## src/rtl/multicycle_ctrl_pkg.sv

```systemverilog
// Shared encodings for the multicycle controller and its datapath:
// FSM states, opcodes, ALU operation codes and PC source select codes.
package multicycle_ctrl_pkg;

  typedef logic [2:0] state_t;

  localparam state_t S_FETCH  = 3'd0;
  localparam state_t S_DECODE = 3'd1;
  localparam state_t S_EXEC   = 3'd2;
  localparam state_t S_MEM    = 3'd3;
  localparam state_t S_WB     = 3'd4;
  localparam state_t S_HALT   = 3'd5;

  localparam logic [3:0] OP_ADD  = 4'h0;
  localparam logic [3:0] OP_SUB  = 4'h1;
  localparam logic [3:0] OP_AND  = 4'h2;
  localparam logic [3:0] OP_OR   = 4'h3;
  localparam logic [3:0] OP_ADDI = 4'h4;
  localparam logic [3:0] OP_LW   = 4'h5;
  localparam logic [3:0] OP_SW   = 4'h6;
  localparam logic [3:0] OP_BEQ  = 4'h7;
  localparam logic [3:0] OP_J    = 4'h8;
  localparam logic [3:0] OP_HALT = 4'hF;

  localparam logic [2:0] ALU_ADD = 3'd0;
  localparam logic [2:0] ALU_SUB = 3'd1;
  localparam logic [2:0] ALU_AND = 3'd2;
  localparam logic [2:0] ALU_OR  = 3'd3;

  localparam logic [1:0] PC_INC    = 2'd0;
  localparam logic [1:0] PC_BRANCH = 2'd1;
  localparam logic [1:0] PC_JUMP   = 2'd2;

  // Opcodes 9..E carry no operation.
  function automatic logic op_is_nop(input logic [3:0] op);
    return (op > OP_J) && (op != OP_HALT);
  endfunction

endpackage

```

## src/rtl/multicycle_ctrl_mem_wait_timer.sv

```systemverilog
// Counts cycles a memory request has been pending; expired_o flags the
// last allowed wait cycle so the FSM can fault out on the following edge.
module mem_wait_timer #(
  parameter int unsigned TIMEOUT = 15
) (
  input  logic clk_i,
  input  logic rst_ni,
  input  logic clear_i,
  input  logic enable_i,
  output logic expired_o
);

  localparam int unsigned W     = (TIMEOUT < 2) ? 1 : $clog2(TIMEOUT);
  localparam int unsigned LIMIT = (TIMEOUT == 0) ? 0 : TIMEOUT - 1;

  logic [W-1:0] cnt_q, cnt_d;

  assign expired_o = (cnt_q == W'(LIMIT));

  always_comb begin
    cnt_d = cnt_q;
    if (clear_i) begin
      cnt_d = '0;
    end else if (enable_i && !expired_o) begin
      cnt_d = cnt_q + W'(1);
    end
  end

  always_ff @(posedge clk_i or negedge rst_ni) begin
    if (!rst_ni) begin
      cnt_q <= '0;
    end else begin
      cnt_q <= cnt_d;
    end
  end

endmodule

```

## src/rtl/multicycle_ctrl.sv

```systemverilog
// Control FSM for a small multicycle CPU: sequences fetch, decode, execute,
// memory and write-back, with a memory-wait timeout that parks in HALT.
module multicycle_ctrl
  import multicycle_ctrl_pkg::*;
#(
  parameter int unsigned MEM_TIMEOUT = 15
) (
  input  logic       CLK_I,
  input  logic       RSTN_I,
  input  logic [3:0] OPCODE_I,
  input  logic       ZERO_I,
  input  logic       MEM_READY_I,
  output logic       PC_WE_O,
  output logic       IR_WE_O,
  output logic       MEM_RD_O,
  output logic       MEM_WR_O,
  output logic       IMM_SEL_O,
  output logic [2:0] ALU_OP_O,
  output logic [1:0] PC_SRC_O,
  output logic       REG_WE_O,
  output logic       HALT_O,
  output logic       FAULT_O,
  output logic [2:0] STATE_O
);

  state_t     state_q, state_d;
  logic [3:0] opc_q, opc_d;
  logic       fault_q, fault_d;
  logic       run_q;
  logic       mem_req, expired, timer_clr;

  // run_q holds FETCH quiet for the cycle in which reset is released.
  assign mem_req   = ((state_q == S_FETCH) && run_q) || (state_q == S_MEM);
  assign timer_clr = MEM_READY_I || (state_d != state_q);

  mem_wait_timer #(
    .TIMEOUT (MEM_TIMEOUT)
  ) u_wait (
    .clk_i     (CLK_I),
    .rst_ni    (RSTN_I),
    .clear_i   (timer_clr),
    .enable_i  (mem_req),
    .expired_o (expired)
  );

  always_comb begin
    PC_WE_O   = 1'b0;
    IR_WE_O   = 1'b0;
    MEM_RD_O  = 1'b0;
    MEM_WR_O  = 1'b0;
    IMM_SEL_O = 1'b0;
    ALU_OP_O  = ALU_ADD;
    PC_SRC_O  = PC_INC;
    REG_WE_O  = 1'b0;
    HALT_O    = 1'b0;
    case (state_q)
      S_FETCH: begin
        if (run_q) begin
          MEM_RD_O = 1'b1;
          IR_WE_O  = MEM_READY_I;
          PC_WE_O  = MEM_READY_I;
        end
      end
      S_EXEC: begin
        case (opc_q)
          OP_ADD, OP_SUB, OP_AND, OP_OR: ALU_OP_O = opc_q[2:0];
          OP_ADDI, OP_LW, OP_SW:         IMM_SEL_O = 1'b1;
          OP_BEQ: begin
            ALU_OP_O = ALU_SUB;
            PC_SRC_O = PC_BRANCH;
            PC_WE_O  = ZERO_I;
          end
          OP_J: begin
            PC_SRC_O = PC_JUMP;
            PC_WE_O  = 1'b1;
          end
          default: ;
        endcase
      end
      S_MEM: begin
        MEM_RD_O = (opc_q == OP_LW);
        MEM_WR_O = (opc_q == OP_SW);
      end
      S_WB:    REG_WE_O = 1'b1;
      S_HALT:  HALT_O   = 1'b1;
      default: ;
    endcase
  end

  assign FAULT_O = fault_q;
  assign STATE_O = state_q;

  always_comb begin
    state_d = state_q;
    opc_d   = opc_q;
    fault_d = fault_q;
    case (state_q)
      S_FETCH: begin
        if (run_q) begin
          if (MEM_READY_I) begin
            state_d = S_DECODE;
          end else if (expired) begin
            state_d = S_HALT;
            fault_d = 1'b1;
          end
        end
      end
      S_DECODE: begin
        opc_d = OPCODE_I;
        if (OPCODE_I == OP_HALT) begin
          state_d = S_HALT;
        end else if (op_is_nop(OPCODE_I)) begin
          state_d = S_FETCH;
        end else begin
          state_d = S_EXEC;
        end
      end
      S_EXEC: begin
        case (opc_q)
          OP_ADD, OP_SUB, OP_AND, OP_OR, OP_ADDI: state_d = S_WB;
          OP_LW, OP_SW:                           state_d = S_MEM;
          default:                                state_d = S_FETCH;
        endcase
      end
      S_MEM: begin
        if (MEM_READY_I) begin
          state_d = (opc_q == OP_LW) ? S_WB : S_FETCH;
        end else if (expired) begin
          state_d = S_HALT;
          fault_d = 1'b1;
        end
      end
      S_WB:    state_d = S_FETCH;
      S_HALT:  state_d = S_HALT;
      default: state_d = S_FETCH;
    endcase
  end

  always_ff @(posedge CLK_I or negedge RSTN_I) begin
    if (!RSTN_I) begin
      state_q <= S_FETCH;
      opc_q   <= '0;
      fault_q <= 1'b0;
      run_q   <= 1'b0;
    end else begin
      state_q <= state_d;
      opc_q   <= opc_d;
      fault_q <= fault_d;
      run_q   <= 1'b1;
    end
  end

endmodule

```

## config.mk

```make
export PLATFORM = asap7
export DESIGN_NAME = multicycle_ctrl
export DESIGN_NICKNAME = d
export VERILOG_FILES = /design/src/rtl/multicycle_ctrl_pkg.sv /design/src/rtl/multicycle_ctrl_mem_wait_timer.sv /design/src/rtl/multicycle_ctrl.sv
export SDC_FILE = /design/constraint.sdc
export NUM_CORES = 1
export LEC_CHECK = 0
export ABC_AREA = 1
export BUFFER_PORTS_ARGS = -buffer_cell BUFx2_ASAP7_75t_R
export CAP_MARGIN = 40
export CORE_UTILIZATION = 60
export CORNER = TC
export CTS_CLUSTER_DIAMETER = 5
export DETAILED_ROUTE_END_ITERATION = 7
export MAX_ROUTING_LAYER = M5
export PLACE_DENSITY = 0.85
export SYNTH_ARGS = -nofsm -noshare
export SYNTH_HDL_FRONTEND = slang
export SYNTH_HIERARCHICAL = 1
export SYNTH_MINIMUM_KEEP_SIZE = 0
export SYNTH_SLANG_ARGS = --single-unit
```

## constraint.sdc

```tcl
# times in ps, capacitances in fF
create_clock -name CLK_I -period 640 [get_ports CLK_I]
set_input_delay 32 -clock CLK_I [delete_from_list [all_inputs] [get_ports CLK_I]]
set_output_delay 32 -clock CLK_I [all_outputs]
set_load 5 [all_outputs]
```

* Word-level counts from Yosys, hierarchy flattened
Index checks and enable logic that the tools add are counted.
** Storage, ports and cells
- Register bits :: 13
- Bits of input ports :: 8
- Output and inout port bits :: 16
** Operators by class
- $add $sub $neg :: 1
- Order comparisons :: 1
- Equality and inequality tests :: 18
- Multiplexer cells :: 30
- Reduce and logical (&&, ||, !) cells :: 15
** Operator list (number)
- 3-bit two-way mux :: 7
- 4-bit by 3-bit == test with 1-bit output, second input constant :: 4
- 3-bit one-hot mux with 5 select lines :: 1
- 4-bit == test, second input constant :: 3
- 3-bit one-hot mux with 2 select lines :: 2
- 1-bit two-way mux :: 11
- 4-bit by 2-bit == test with 1-bit output, second input constant :: 2
- 4-bit two-way mux :: 2
- 1-bit one-hot mux with 2 select lines :: 4
- 3-bit by 2-bit == test with 1-bit output, second input constant :: 2
- 3-bit == test, second input constant :: 2
- 5-bit OR reduction :: 1
- 4-bit by 1-bit adder with 4-bit output, second input constant :: 1
- 4-bit by 1-bit == test with 1-bit output, second input constant :: 1
- 4-bit > comparator, second input constant :: 1
- 4-bit logical NOT :: 1
- 2-bit two-way mux :: 2
- 4-bit != test, second input constant :: 1
- 2-bit one-hot mux with 2 select lines :: 1
- 2-bit nonzero test :: 2
- 4-bit OR reduction :: 1
- 3-bit by 1-bit == test with 1-bit output, second input constant :: 1
- 1-bit logical AND :: 3
- 3-bit logical NOT :: 1
- 7 further kinds :: 8

* Longest topological paths before layout
Gate-level depths: netlist of run 1.
- Depth after elaboration :: 8
- Gate-level depth with buffers :: 13
- Depth with buffers taken out :: 13

* Modules after synthesis
Netlist of run 1, hierarchy kept.
** Modules (own cells, without submodules)
- multicycle_ctrl :: instances 1, cells each 108, area each 13.122 um^2, sequential area each 3.412 um^2
- mem_wait_timer :: instances 1, cells each 28, area each 3.660 um^2, sequential area each 1.516 um^2

* Worst setup path after synthesis of run 1
No wires, ideal clock.
- Path type :: flip-flop to flip-flop
- Start :: register u_wait.cnt_q[0]
- End :: register u_wait.cnt_q[0]
- Library setup time :: 20.9 ps
- Data arrival time :: 300.3 ps
- Data required time :: 619.1 ps
- Setup slack :: 318.8 ps
- Stages on the path, launching flop included :: 13
- Clock period less this slack :: 321.2 ps
- Path through :: DFFASRHQNx1 -> NAND2x1 -> OR3x1 -> INVx1 -> AND2x2 -> OAI21x1 -> OAI21x1 -> NOR2x1 -> XOR2x2 -> NAND2x2 -> INVx1 -> OAI21x1 -> NOR2x2
** Between the ends
- Word-level cells in the longest chain between the ends :: 8
- Elaborated cells on any way between the ends :: 14
- Those cells by class :: add/sub (1); eq/ne (2); mux (7); reduce/logical (4)
** RTL lines
- from (decl) :: line multicycle_ctrl_mem_wait_timer.sv:16 : logic [W-1:0] cnt_q, cnt_d;
- from (signal assigned) :: line multicycle_ctrl_mem_wait_timer.sv:33 : cnt_q <= cnt_d;
- 4-bit == test * :: line multicycle_ctrl_mem_wait_timer.sv:18 : assign expired_o = (cnt_q == W'(LIMIT));
- named net expired :: line multicycle_ctrl.sv:30 : logic mem_req, expired, timer_clr;
- 3-bit two-way mux * :: line multicycle_ctrl.sv:102, multicycle_ctrl.sv:128
- 3-bit two-way mux :: line multicycle_ctrl.sv:100 : if (MEM_READY_I) begin
- 3-bit two-way mux :: line multicycle_ctrl.sv:99 : if (run_q) begin
- 3-bit one-hot mux with 5 select lines * :: line multicycle_ctrl.sv:97 : case (state_q)
- 3-bit != test * :: line multicycle_ctrl.sv:34 : assign timer_clr = MEM_READY_I || (state_d != state_q);
- 1-bit logical OR * :: line multicycle_ctrl.sv:34
- named net timer_clr :: line multicycle_ctrl.sv:30
- 4-bit two-way mux or 2-bit nonzero test (tied branches)
Mark *: on every way through the listed nets, which the timed path passes. The rest lies on a longest branch. The select of a mux whose other input is x is not followed.
A chain may end at the register's enable or synchronous reset.

* Worst setup path after layout of run 1
- Start :: register state_q[1] (netlist: STATE_O[1])
- End :: output PC_WE_O
** Between the ends
- Word-level cells in the longest chain between the ends :: 2
- Elaborated cells on any way between the ends :: 3
- Those cells by class :: eq/ne (1); mux (1); reduce/logical (1)
** RTL lines
- from (decl) :: line multicycle_ctrl.sv:26 : state_t state_q, state_d;
- from (signal assigned) :: line multicycle_ctrl.sv:146 : state_q <= state_d;
- 3-bit by 2-bit == test with 1-bit output or 3-bit logical NOT (tied branches) :: line multicycle_ctrl.sv:56 : case (state_q)
- 1-bit one-hot mux with 2 select lines * :: line multicycle_ctrl.sv:56
- to (decl) :: line multicycle_ctrl.sv:13 : output logic PC_WE_O,
Every way passes the cells marked *; elsewhere a longest branch is shown, timed or not.

==> flow_summary.json, run 1 <==
{
  "grt.overflow.total": 0,
  "cts_sinks": 13,
  "power_leakage_uw": 0.0142,
  "htree_levels": 1,
  "diodes": 0,
  "grt_usage_pct": 9.69,
  "routedWlPerCell_um": 1.40,
  "peakVddDrop_v": 0.00407,
  "critPathKind": "flop to output pin",
  "via_per_inst": 5.79,
  "reg2regPathDepth": 12,
  "grt_pass1_vias": 1185,
  "hold_viol": 0,
  "drc_errors": 0,
  "cts_inserted_buffers": 3,
  "timing.rr.start": "u_wait/cnt_q[0]",
  "synth_top_area_cell": "DFFASRHQNx1",
  "layout_common_cells": "BUFx2, INVx1, NOR2x1, NAND2x1",
  "wl_m3_um": 148,
  "std_cell_rows": 19,
  "r2r-end": "u_wait/cnt_q[0]",
  "clock_path_buffers": 2,
  "ioPinCount": 24,
  "num_vias": 1193,
  "dieArea_um2": 53.1,
  "detail_route.wirelength.m2_um": 106,
  "netlist_area_um2": 16.8,
  "grt_pass1_wl_um": 498,
  "layout_commonest_cell": "BUFx2",
  "outcome": "complete, no violations",
  "crit_chain": "INVx6 > AND3x1 > AND2x4 > AND3x1 > NAND2x2 > NAND2x2 > BUFx2",
  "drtAntennaViolNets": 0,
  "end_kind": "output pin",
  "worst_hold_path_type": "input port to asynchronous set/reset pin",
  "synth_top_area_share_pct": 29.4,
  "crit_required_ps": 608,
  "worstPathArrival_ps": 333,
  "yosysWarnings": 33,
  "fin_crit_ps": 365,
  "critical_path.top_delay_family": "simple AND/OR/NAND/NOR gates",
  "design_area_um2": 19.6,
  "rsz0062_at_grt": "no",
  "slew_viol_final": 0,
  "worst_pin_slew_ps": 92.6,
  "dp_hpwl_um": 247,
  "port_buffers": 22,
  "cp.depth": 7,
  "core-area_um2": 26.9,
  "synth_cell_types": 32,
  "postCtsSetupRepairBufs": 0,
  "fin_util_pct": 72.8,
  "cellPowerDensity_mw_per_mm2": 8240,
  "fin_skew_ps": 2.97,
  "grt_max_degree": 14,
  "die_x_um": 7.29,
  "area_delta_synth_final_pct": 16.5,
  "m4_length_um": 19,
  "fin_tns_setup_ps": 0,
  "total_power_uw": 161,
  "ys_top_cells_by_area": "DFFASRHQNx1, OAI21x1, NOR2x1",
  "finalSetupViolations": 0,
  "placed_area_um2": 19.2,
  "place_congestion": 0.573,
  "cts_resized": 0,
  "seq_area_frac_synth_pct": 29.4,
  "cap_violations": 0,
  "root_buffer": "BUFx2",
  "max_stage_delay_ps": 90,
  "routed_wl_um": 288,
  "path_buf_inv": 2,
  "cpMaxStageDelayCell": "DFFASRHQNx1",
  "path_max_fanout": 7,
  "r2r_slack_ps": 298,
  "clk_pin_slew_worst_paths_ps": 24,
  "drive_above_1_share_pct": 31.0,
  "drt_iter0_drc": 20,
  "start_util_pct": 62.5,
  "synth_area_per_cell_um2": 0.123,
  "die_y_um": 7.29,
  "fmax_mhz": 2740,
  "synth_seq_cells": 13,
  "fin_crit_sh_pct": 57.0,
  "clock_latency_ps": 42,
  "nNetsFinal": 177,
  "cts_tree": "built",
  "drtPass1Iterations": 3,
  "startpoint_type": "flop",
  "netlist_instances": 136,
  "slew_headroom_pct": 71.0
}
==> timing repair <==
item,4_1_cts,5_1_grt
hold endpoints to repair,13,0
endpoints found under the setup margin,0,0
hold buffers,1,0
==> flip-flops by register name, indices dropped and copies added, names as in the netlist <==
name,count
run_q,1
opc_q,4
FAULT_O,1
u_wait/cnt_q,4
STATE_O,3
==> power by group <==
part	total (µW)	leakage [µW]	switching (µW)	internal (µW)
combinational	102	0.0119	67.0	35.2
clock	14.1	0.000273	7.77	6.35
sequential	44.9	0.00208	15.3	29.5
==> cells in the mapped netlist, drive strengths merged <==
cell       count
INV           24
NAND2         19
NOR2          18
OAI21         14
DFFASRHQN     13
AND3           8
AO21           7
BUF            7
AOI21          6
AND2           5
NAND3          4
TIEHI          2
AND4           1
AND5           1
NOR3           1
OA21           1
OR2            1
OR3            1
OR4            1
TIELO          1
XOR2           1
==> through the flow <==
stage / instances / setup slack, ps / hold slack (ps)
2_1_floorplan: 148 / 319 / 10.8
3_5_place_dp: 201 / 301 / 39.4
6_report: 206 / 275 / 3.81
3_3_place_gp: 201 / 304 / 39.1
5_1_grt: 206 / 264 / 4.39
4_1_cts: 206 / 276 / 4.21
==> cell families (layout without fill, tap and decap cells) <==
group                     Yosys count  after routing  share of synthesized area (%)
and+or+nand+nor                    60             60                           38.1
buffers and inverters              31             51                           12.6
AOI/OAI and AO/OA                  28             28                           18.2
DFF                                13             13                           29.4
other                               3             15                          0.782
xor gates and xnor gates            1              1                          0.956
==> worst register-to-register path, delay by kind of cell (launching register included) <==
kind                      cells  stage delay [ps]
and+or+nand+nor               6              112
DFF                           1               84
AOI/OAI and AO/OA             3               57
xor gates and xnor gates      1               38
buffers and inverters         2               36
==> area by class of cell <==
class                      count  area [µm²]
clock buffer                   4       0.292
fill                         158        7.32
inverter                      24        1.28
multi-input combinational     89        9.61
sequential                    13        4.93
tap                           38        1.11
tie                           15       0.656
timing repair buffer          23        1.68
==> worst max-delay path by stage <==
stage,slack (ps),endpoint,startpoint
global placement,304,u_wait/cnt_q[0],u_wait/cnt_q[0]
detailed placement,301,u_wait/cnt_q[0],u_wait/cnt_q[0]
CTS,276,PC_WE_O,STATE_O[1]
finish,275,PC_WE_O,STATE_O[1]
floorplan,319,u_wait/cnt_q[0],u_wait/cnt_q[0]
global route,264,PC_WE_O,STATE_O[1]
==> layer usage <==
layer  part of all wire [%]  global-route usage, %
M5                      4.5                   3.32
M6                        0                      -
M7                        0                      -
M4                      6.6                   1.95
M3                       51                   15.6
M2                       37                   15.3
Power figures use the tool's default switching activity.
==> run 2, diff against run 1 <==
--- a/config.mk
+++ b/config.mk
@@ -5,15 +5,15 @@
 export SDC_FILE = /design/constraint.sdc
 export NUM_CORES = 1
 export LEC_CHECK = 0
-export ABC_AREA = 1
+export ABC_AREA = 0
 export BUFFER_PORTS_ARGS = -buffer_cell BUFx2_ASAP7_75t_R
 export CAP_MARGIN = 40
-export CORE_UTILIZATION = 60
+export CORE_UTILIZATION = 49
 export CORNER = TC
 export CTS_CLUSTER_DIAMETER = 5
 export DETAILED_ROUTE_END_ITERATION = 7
 export MAX_ROUTING_LAYER = M5
-export PLACE_DENSITY = 0.85
+export PLACE_DENSITY = 0.76
 export SYNTH_ARGS = -nofsm -noshare
 export SYNTH_HDL_FRONTEND = slang
 export SYNTH_HIERARCHICAL = 1
==> constraint.sdc (replaced) <==
# times in ps, capacitances in fF
create_clock -name CLK_I -period 315 [get_ports CLK_I]
set_input_delay 15.75 -clock CLK_I [delete_from_list [all_inputs] [get_ports CLK_I]]
set_output_delay 15.75 -clock CLK_I [all_outputs]
set_load 5 [all_outputs]
==> run 2 against run 1 <==
  * The run now ends with setup timing unresolved
  * Synthesized cell count down 19%
  * Largest cell class unchanged
  * First-iteration DRC count unchanged
  * Core utilization up 0.87 points
  * Non-clock buffer count up 29
  * Sequential power up 51%
  * Sequential cell count unchanged
==> flow_summary.json, run 2 <==
{
  "outcome": "complete, but fails checks",
  "violations": "setup timing",
  "synthTopCellsByCount": "DFFASRHQNx1, INVx1, AND4x1, AO21x1",
  "layout_common_cells": "BUFx2, BUFx3, TIEHIx1, DFFASRHQNx1, INVx1",
  "clk_pin_slew_worst_paths_ps": 26,
  "place_congestion": 0.554,
  "power_leakage_uw": 0.0180,
  "drt_iter0_drc": 20,
  "cellPowerDensity_mw_per_mm2": 15000,
  "grt_usage_pct": 9.82,
  "dpl.cell_count": 199,
  "max_stage_delay_ps": 67,
  "synthArstFlopShare_pct": 100,
  "dieArea_um2": 55.8,
  "area_delta_synth_final_pct": 39.1,
  "grt_pass1_wl_um": 547,
  "grt_max_degree": 17,
  "slew_headroom_pct": 81.0,
  "synth_ff_type": "DFFASRHQNx1",
  "crit_required_ps": 341,
  "synth_top_area_cell": "DFFASRHQNx1",
  "htree_levels": 1,
  "start_util_pct": 52.9,
  "synth_cell_types": 33,
  "root_buffer": "BUFx2",
  "worst_pin_slew_ps": 60.9,
  "drive_above_1_share_pct": 49.1,
  "cts_sinks": 13,
  "m4_length_um": 29,
  "num_vias": 1289,
  "detail_route.wirelength.m2_um": 106,
  "clock_path_buffers": 2,
  "hold_viol": 0,
  "yosysWarnings": 33,
  "holdWs_ps": 4.93,
  "crit_chain": "OR2x2 > OR3x1 > INVx1 > OR2x2 > AO32x1 > AOI211x1 > OR5x1 > OR3x1 > INVx2 > AND5x1 > AO21x1",
  "via_per_inst": 6.11,
  "nFillCells": 153,
  "netlist_instances": 110,
  "fin_crit_ps": 371,
  "nNetsFinal": 182,
  "setup_slack_ps": -55.8,
  "diodes": 0,
  "die_x_um": 7.47,
  "drtPass1Iterations": 2,
  "slew_viol_final": 0,
  "finalSetupViolations": 4,
  "fin_util_pct": 73.6,
  "drtAntennaViolNets": 0,
  "startpoint_type": "flop",
  "ioPinCount": 24,
  "worst_hold_path_type": "input port to asynchronous set/reset pin",
  "cpMaxStageDelayCell": "DFFASRHQNx1",
  "cap_violations": 0,
  "layout_commonest_cell": "BUFx2",
  "core-area_um2": 27.7,
  "fmax_mhz": 2700,
  "cts_tree": "built",
  "end_kind": "flop",
  "synth_top_area_share_pct": 33.6,
  "dp_hpwl_um": 264,
  "die_y_um": 7.47,
  "clock_latency_ps": 42,
  "fin_crit_sh_pct": 118,
  "std_cell_rows": 19,
  "peakVddDrop_v": 0.00641,
  "grt_pass1_vias": 1202,
  "grt.overflow.total": 0,
  "worstPathArrival_ps": 397,
  "wl_m3_um": 188,
  "routedWlPerCell_um": 1.61,
  "fin_skew_ps": 3.25,
  "path_buf_inv": 2,
  "cts_inserted_buffers": 3,
  "routed_wl_um": 339,
  "synth_seq_cells": 13,
  "critical_path.top_delay_family": "simple AND/OR/NAND/NOR gates",
  "path_max_fanout": 4,
  "critPathKind": "flop to flop",
  "port_buffers": 22,
  "rsz0062_at_grt": "yes",
  "fin_cells": 211,
  "seq_area_frac_synth_pct": 33.6,
  "maxUsedRoutingLayer": "M5",
  "drc_errors": 0,
  "ys_top_cells_by_area": "DFFASRHQNx1, AND4x1, AO21x1",
  "synth_area_per_cell_um2": 0.133,
  "netlist_area_um2": 14.7
}
run 2: cell types whose count changed after synthesis, moves of 5 or more:
cell,delta
AOI21x1,-6
NOR2x1,-10
OAI21x1,-14
NAND2x1,-13
OR3x1,+5
AND4x1,+7
run 2: stage by stage:
stage / TNS (ps) / cell area, µm² / setup WS [ps] / power [µW]
6_report: -153 / 20.4 / -55.8 / 306
5_1_grt: -176 / 20.4 / -62.7 / 315
4_1_cts: -154 / 20.2 / -56.3 / 301
3_5_place_dp: -199 / 19.4 / -66.7 / 270
3_3_place_gp: -170 / 19.4 / -58.4 / 267
2_1_floorplan: -177 / 15.2 / -60.9 / 211
run 2: logic make-up after synthesis:
group	synth area share [%]
AND/OR/NAND/NOR	34.8
AO/OA/AOI/OAI	19.1
buffers and inverters	10.5
flip-flops	33.6
other	0.895
XOR/XNOR	1.09
run 2: path summary, 6_finish.rpt:
path | start | to | slack, ps | depth (start not counted)
worst max-delay path | u_wait/cnt_q[2] | u_wait/cnt_q[3] | -56 | 11
worst min-delay path | RSTN_I | opc_q[2] | 5 | 3
worst max register to register | u_wait/cnt_q[2] | u_wait/cnt_q[3] | -56 | 11
worst min register to register | FAULT_O | FAULT_O | 66 | 2
max in group asynchronous | RSTN_I | opc_q[0] | 291 | 3
min in group CLK_I | OPCODE_I[3] | opc_q[3] | 9 | 3
run 2: repair_timing:
action | in CTS | in global routing
gates resized for setup | 0 | 1
pin swaps | 5 | 2
endpoints found under the setup margin | 4 | 5
setup buffers | 2 | 2
hold endpoints to repair | 15 | 0
hold buffers | 4 | 0
run 2: layout make-up:
cell class / count / area [µm²] / share of cell area, %
tap: 38 / 1.11 / 5.43
inverter: 16 / 0.933 / 4.57
timing repair buffer: 52 / 4.42 / 21.7
sequential: 13 / 4.93 / 24.2
clock buffer: 4 / 0.292 / 1.43
tie: 15 / 0.656 / 3.22
multi-input combinational: 73 / 8.06 / 39.5
run 2: report_power, final:
| part | switching, µW | leakage [µW] | total [µW] | internal, µW |
|---|---|---|---|---|
| combinational | 109 | 0.0157 | 209 | 99.9 |
| sequential | 10.7 | 0.00206 | 67.6 | 57.0 |
| clock | 16.4 | 0.000273 | 29.3 | 12.9 |
run 2: per-layer routing:
| metal | GRT usage [%] | vias to the layer above |
|---|---|---|
| M5 | 2.59 | 0 |
| M6 | - | 0 |
| M7 | - | - |
| M2 | 13.9 | 693 |
| M1 | - | 505 |
| M3 | 17.2 | 72 |
| M4 | 2.68 | 19 |
run 2: worst reg2reg max path: cells and delay by family, from the launching register on:
kind | cells | stage delay [ps]
buf+inv | 2 | 28
simple gates | 6 | 197
compound gates | 3 | 64
flops | 1 | 67
==> run 3, diff against run 2 <==
--- a/config.mk
+++ b/config.mk
@@ -8,7 +8,7 @@
 export ABC_AREA = 0
 export BUFFER_PORTS_ARGS = -buffer_cell BUFx2_ASAP7_75t_R
 export CAP_MARGIN = 40
-export CORE_UTILIZATION = 49
+export CORE_UTILIZATION = 50
 export CORNER = TC
 export CTS_CLUSTER_DIAMETER = 5
 export DETAILED_ROUTE_END_ITERATION = 7
@@ -16,6 +16,4 @@
 export PLACE_DENSITY = 0.76
 export SYNTH_ARGS = -nofsm -noshare
 export SYNTH_HDL_FRONTEND = slang
-export SYNTH_HIERARCHICAL = 1
-export SYNTH_MINIMUM_KEEP_SIZE = 0
 export SYNTH_SLANG_ARGS = --single-unit
==> run 3 against run 2 <==
  * Cell count down 1.9%
  * Clock skew down 0.35 ps
  * Setup slack better by 65 ps
  * Clock power about the same
  * Sequential share of layout area up 0.90 points
  * The run now ends clean
==> flow_summary.json, run 3 <==
{
  "m4_usage_pct": 1.78,
  "yosysMostFrequentCell": "DFFASRHQNx1",
  "std_cell_rows": 20,
  "cpMaxStageDelayCell": "DFFASRHQNx1",
  "clock_path_buffers": 2,
  "diodes": 0,
  "ioPinCount": 24,
  "fin_crit_ps": 306,
  "power_leakage_uw": 0.0153,
  "clk_pin_slew_worst_paths_ps": 25,
  "cts_sinks": 13,
  "drtAntennaViolNets": 0,
  "design_area_um2": 19.7,
  "num_vias": 1339,
  "synth_top_area_share_pct": 31.5,
  "cts_resized": 0,
  "root_buffer": "BUFx2",
  "synth_cell_types": 32,
  "routed_wl_um": 336,
  "worst_hold_path_type": "input port to asynchronous set/reset pin",
  "fin_tns_setup_ps": 0,
  "fmax_mhz": 3270,
  "port_buffers": 22,
  "multi_input_area_um2": 9.21,
  "ys_top_cells_by_area": "DFFASRHQNx1, AND3x1, OA31x2",
  "die_y_um": 7.59,
  "r2r_slack_ps": 31,
  "cts_inserted_buffers": 3,
  "fin_crit_sh_pct": 97.0,
  "end_kind": "output pin",
  "layout_commonest_cell": "BUFx2",
  "max_stage_delay_ps": 63,
  "hold_viol": 0,
  "seq_area_frac_synth_pct": 31.5,
  "cts_tree": "built",
  "drive_above_1_share_pct": 41.9,
  "critPathKind": "flop to output pin",
  "netlist_area_um2": 15.6,
  "outcome": "complete, no violations",
  "synth_ff_type": "DFFASRHQNx1",
  "nNetsFinal": 176,
  "netlist_instances": 122,
  "crit_chain": "BUFx3 > AND3x1 > AND3x1 > AND3x1 > AO221x1 > BUFx2",
  "synthTopCellsByCount": "DFFASRHQNx1, INVx1, AND3x1",
  "synthArstFlopShare_pct": 100,
  "cap_violations": 0,
  "crit_top_cell": "AND3x1",
  "fin_skew_ps": 2.91,
  "ff_latch_area_um2": 4.93,
  "worstPathArrival_ps": 290,
  "placed_area_um2": 18.8,
  "worst_pin_slew_ps": 59.2,
  "drt_iter0_drc": 53,
  "yosysWarnings": 1,
  "path_max_fanout": 12,
  "crit_required_ps": 299,
  "layout_common_cells": "BUFx2, TIEHIx1, DFFASRHQNx1, INVx1, AND3x1",
  "htree_levels": 1,
  "clock_latency_ps": 42,
  "grtUsagem2_pct": 16.2,
  "grt.overflow.total": 0,
  "grt_usage_pct": 9.56,
  "gr-usage-m3_pct": 15.5,
  "synth_area_per_cell_um2": 0.128,
  "area_delta_synth_final_pct": 25.8,
  "grt_max_degree": 14,
  "dp_hpwl_um": 265,
  "finalSetupViolations": 0,
  "dieArea_um2": 57.6,
  "start_util_pct": 52.0,
  "rsz0062_at_grt": "no",
  "slew_viol_final": 0,
  "drtPass1Iterations": 2,
  "synth_seq_cells": 13,
  "nFillCells": 170,
  "place_congestion": 0.533,
  "grt-busiest-layer": "M2",
  "cellPowerDensity_mw_per_mm2": 16900,
  "grt_pass1_wl_um": 554,
  "via_per_inst": 6.47,
  "slew_headroom_pct": 81.5,
  "synth_top_area_cell": "DFFASRHQNx1",
  "routedWlPerCell_um": 1.62,
  "startpoint_type": "flop",
  "core-area_um2": 30.0,
  "drc_errors": 0,
  "die_x_um": 7.59,
  "peakVddDrop_v": 0.0102,
  "grt_pass1_vias": 1195
}
## run 3: metrics by stage
step	power, µW	worst slack [ps]	std cells	util [%]	hold slack (ps)
final	332	9.47	207	65.5	2.96
after global routing	343	1.44	207	65.5	3.96
after CTS	329	2.35	206	65.2	4.87
after detailed placement	295	29.3	196	62.7	23.2
after global placement	294	30.4	196	62.7	22.7
after floorplan	263	14.6	135	-	-5.41
## run 3: power by group
group	internal [µW]	leakage [µW]	switching [µW]
clock	12.9	0.000273	16.3
combinational	94.6	0.0130	133
sequential	59.2	0.00206	15.6
total	167	0.0153	165
## run 3: cell type report
| type | count | area share (%) |
|---|---|---|
| multi-input cells | 85 | 46.8 |
| clock buffers | 4 | 1.48 |
| flip-flops and latches | 13 | 25.1 |
| well taps | 40 | 5.93 |
| repair buffers | 36 | 14.1 |
| inverters | 14 | 3.26 |
| tie cells | 15 | 3.34 |
## run 3: kinds of logic (layout without fill, tap and decap cells)
kind of cell,Yosys count,after routing,share of synthesized area [%]
AND/OR/NAND/NOR,57,57,35.7
AO/OA/AOI/OAI,27,27,22.1
buffers and inverters,22,54,8.96
flip-flops,13,13,31.5
other,2,15,0.560
XOR/XNOR,1,1,1.12
## run 3: timing repair
action,in CTS,in global routing
hold buffers,4,0
setup endpoints to repair,2,1
setup buffers,2,1
hold endpoints to repair,15,0
## run 3: final timing paths
path,start,to,depth (start not counted)
worst min-delay path,RSTN_I,opc_q[3],3
min in group CLK_I,OPCODE_I[3],opc_q[3],3
worst max register to register,STATE_O[1],u_wait.cnt_q[0],6
worst min register to register,FAULT_O,FAULT_O,2
worst max-delay path,STATE_O[2],PC_WE_O,6
max in group asynchronous,RSTN_I,FAULT_O,3
## run 3: critical path, delay by kind of cell, from the launching register on
kind	cells	cell delay, ps
AOI/OAI and AO/OA	1	30
buffers and inverters	2	60
DFF	1	63
and+or+nand+nor	3	92
## run 3: metal layers
layer / vias to the layer above / routed length (µm)
M7: - / 0
M6: 0 / 0
M5: 0 / 12
M4: 24 / 27
M3: 88 / 172
M2: 716 / 124
M1: 511 / -
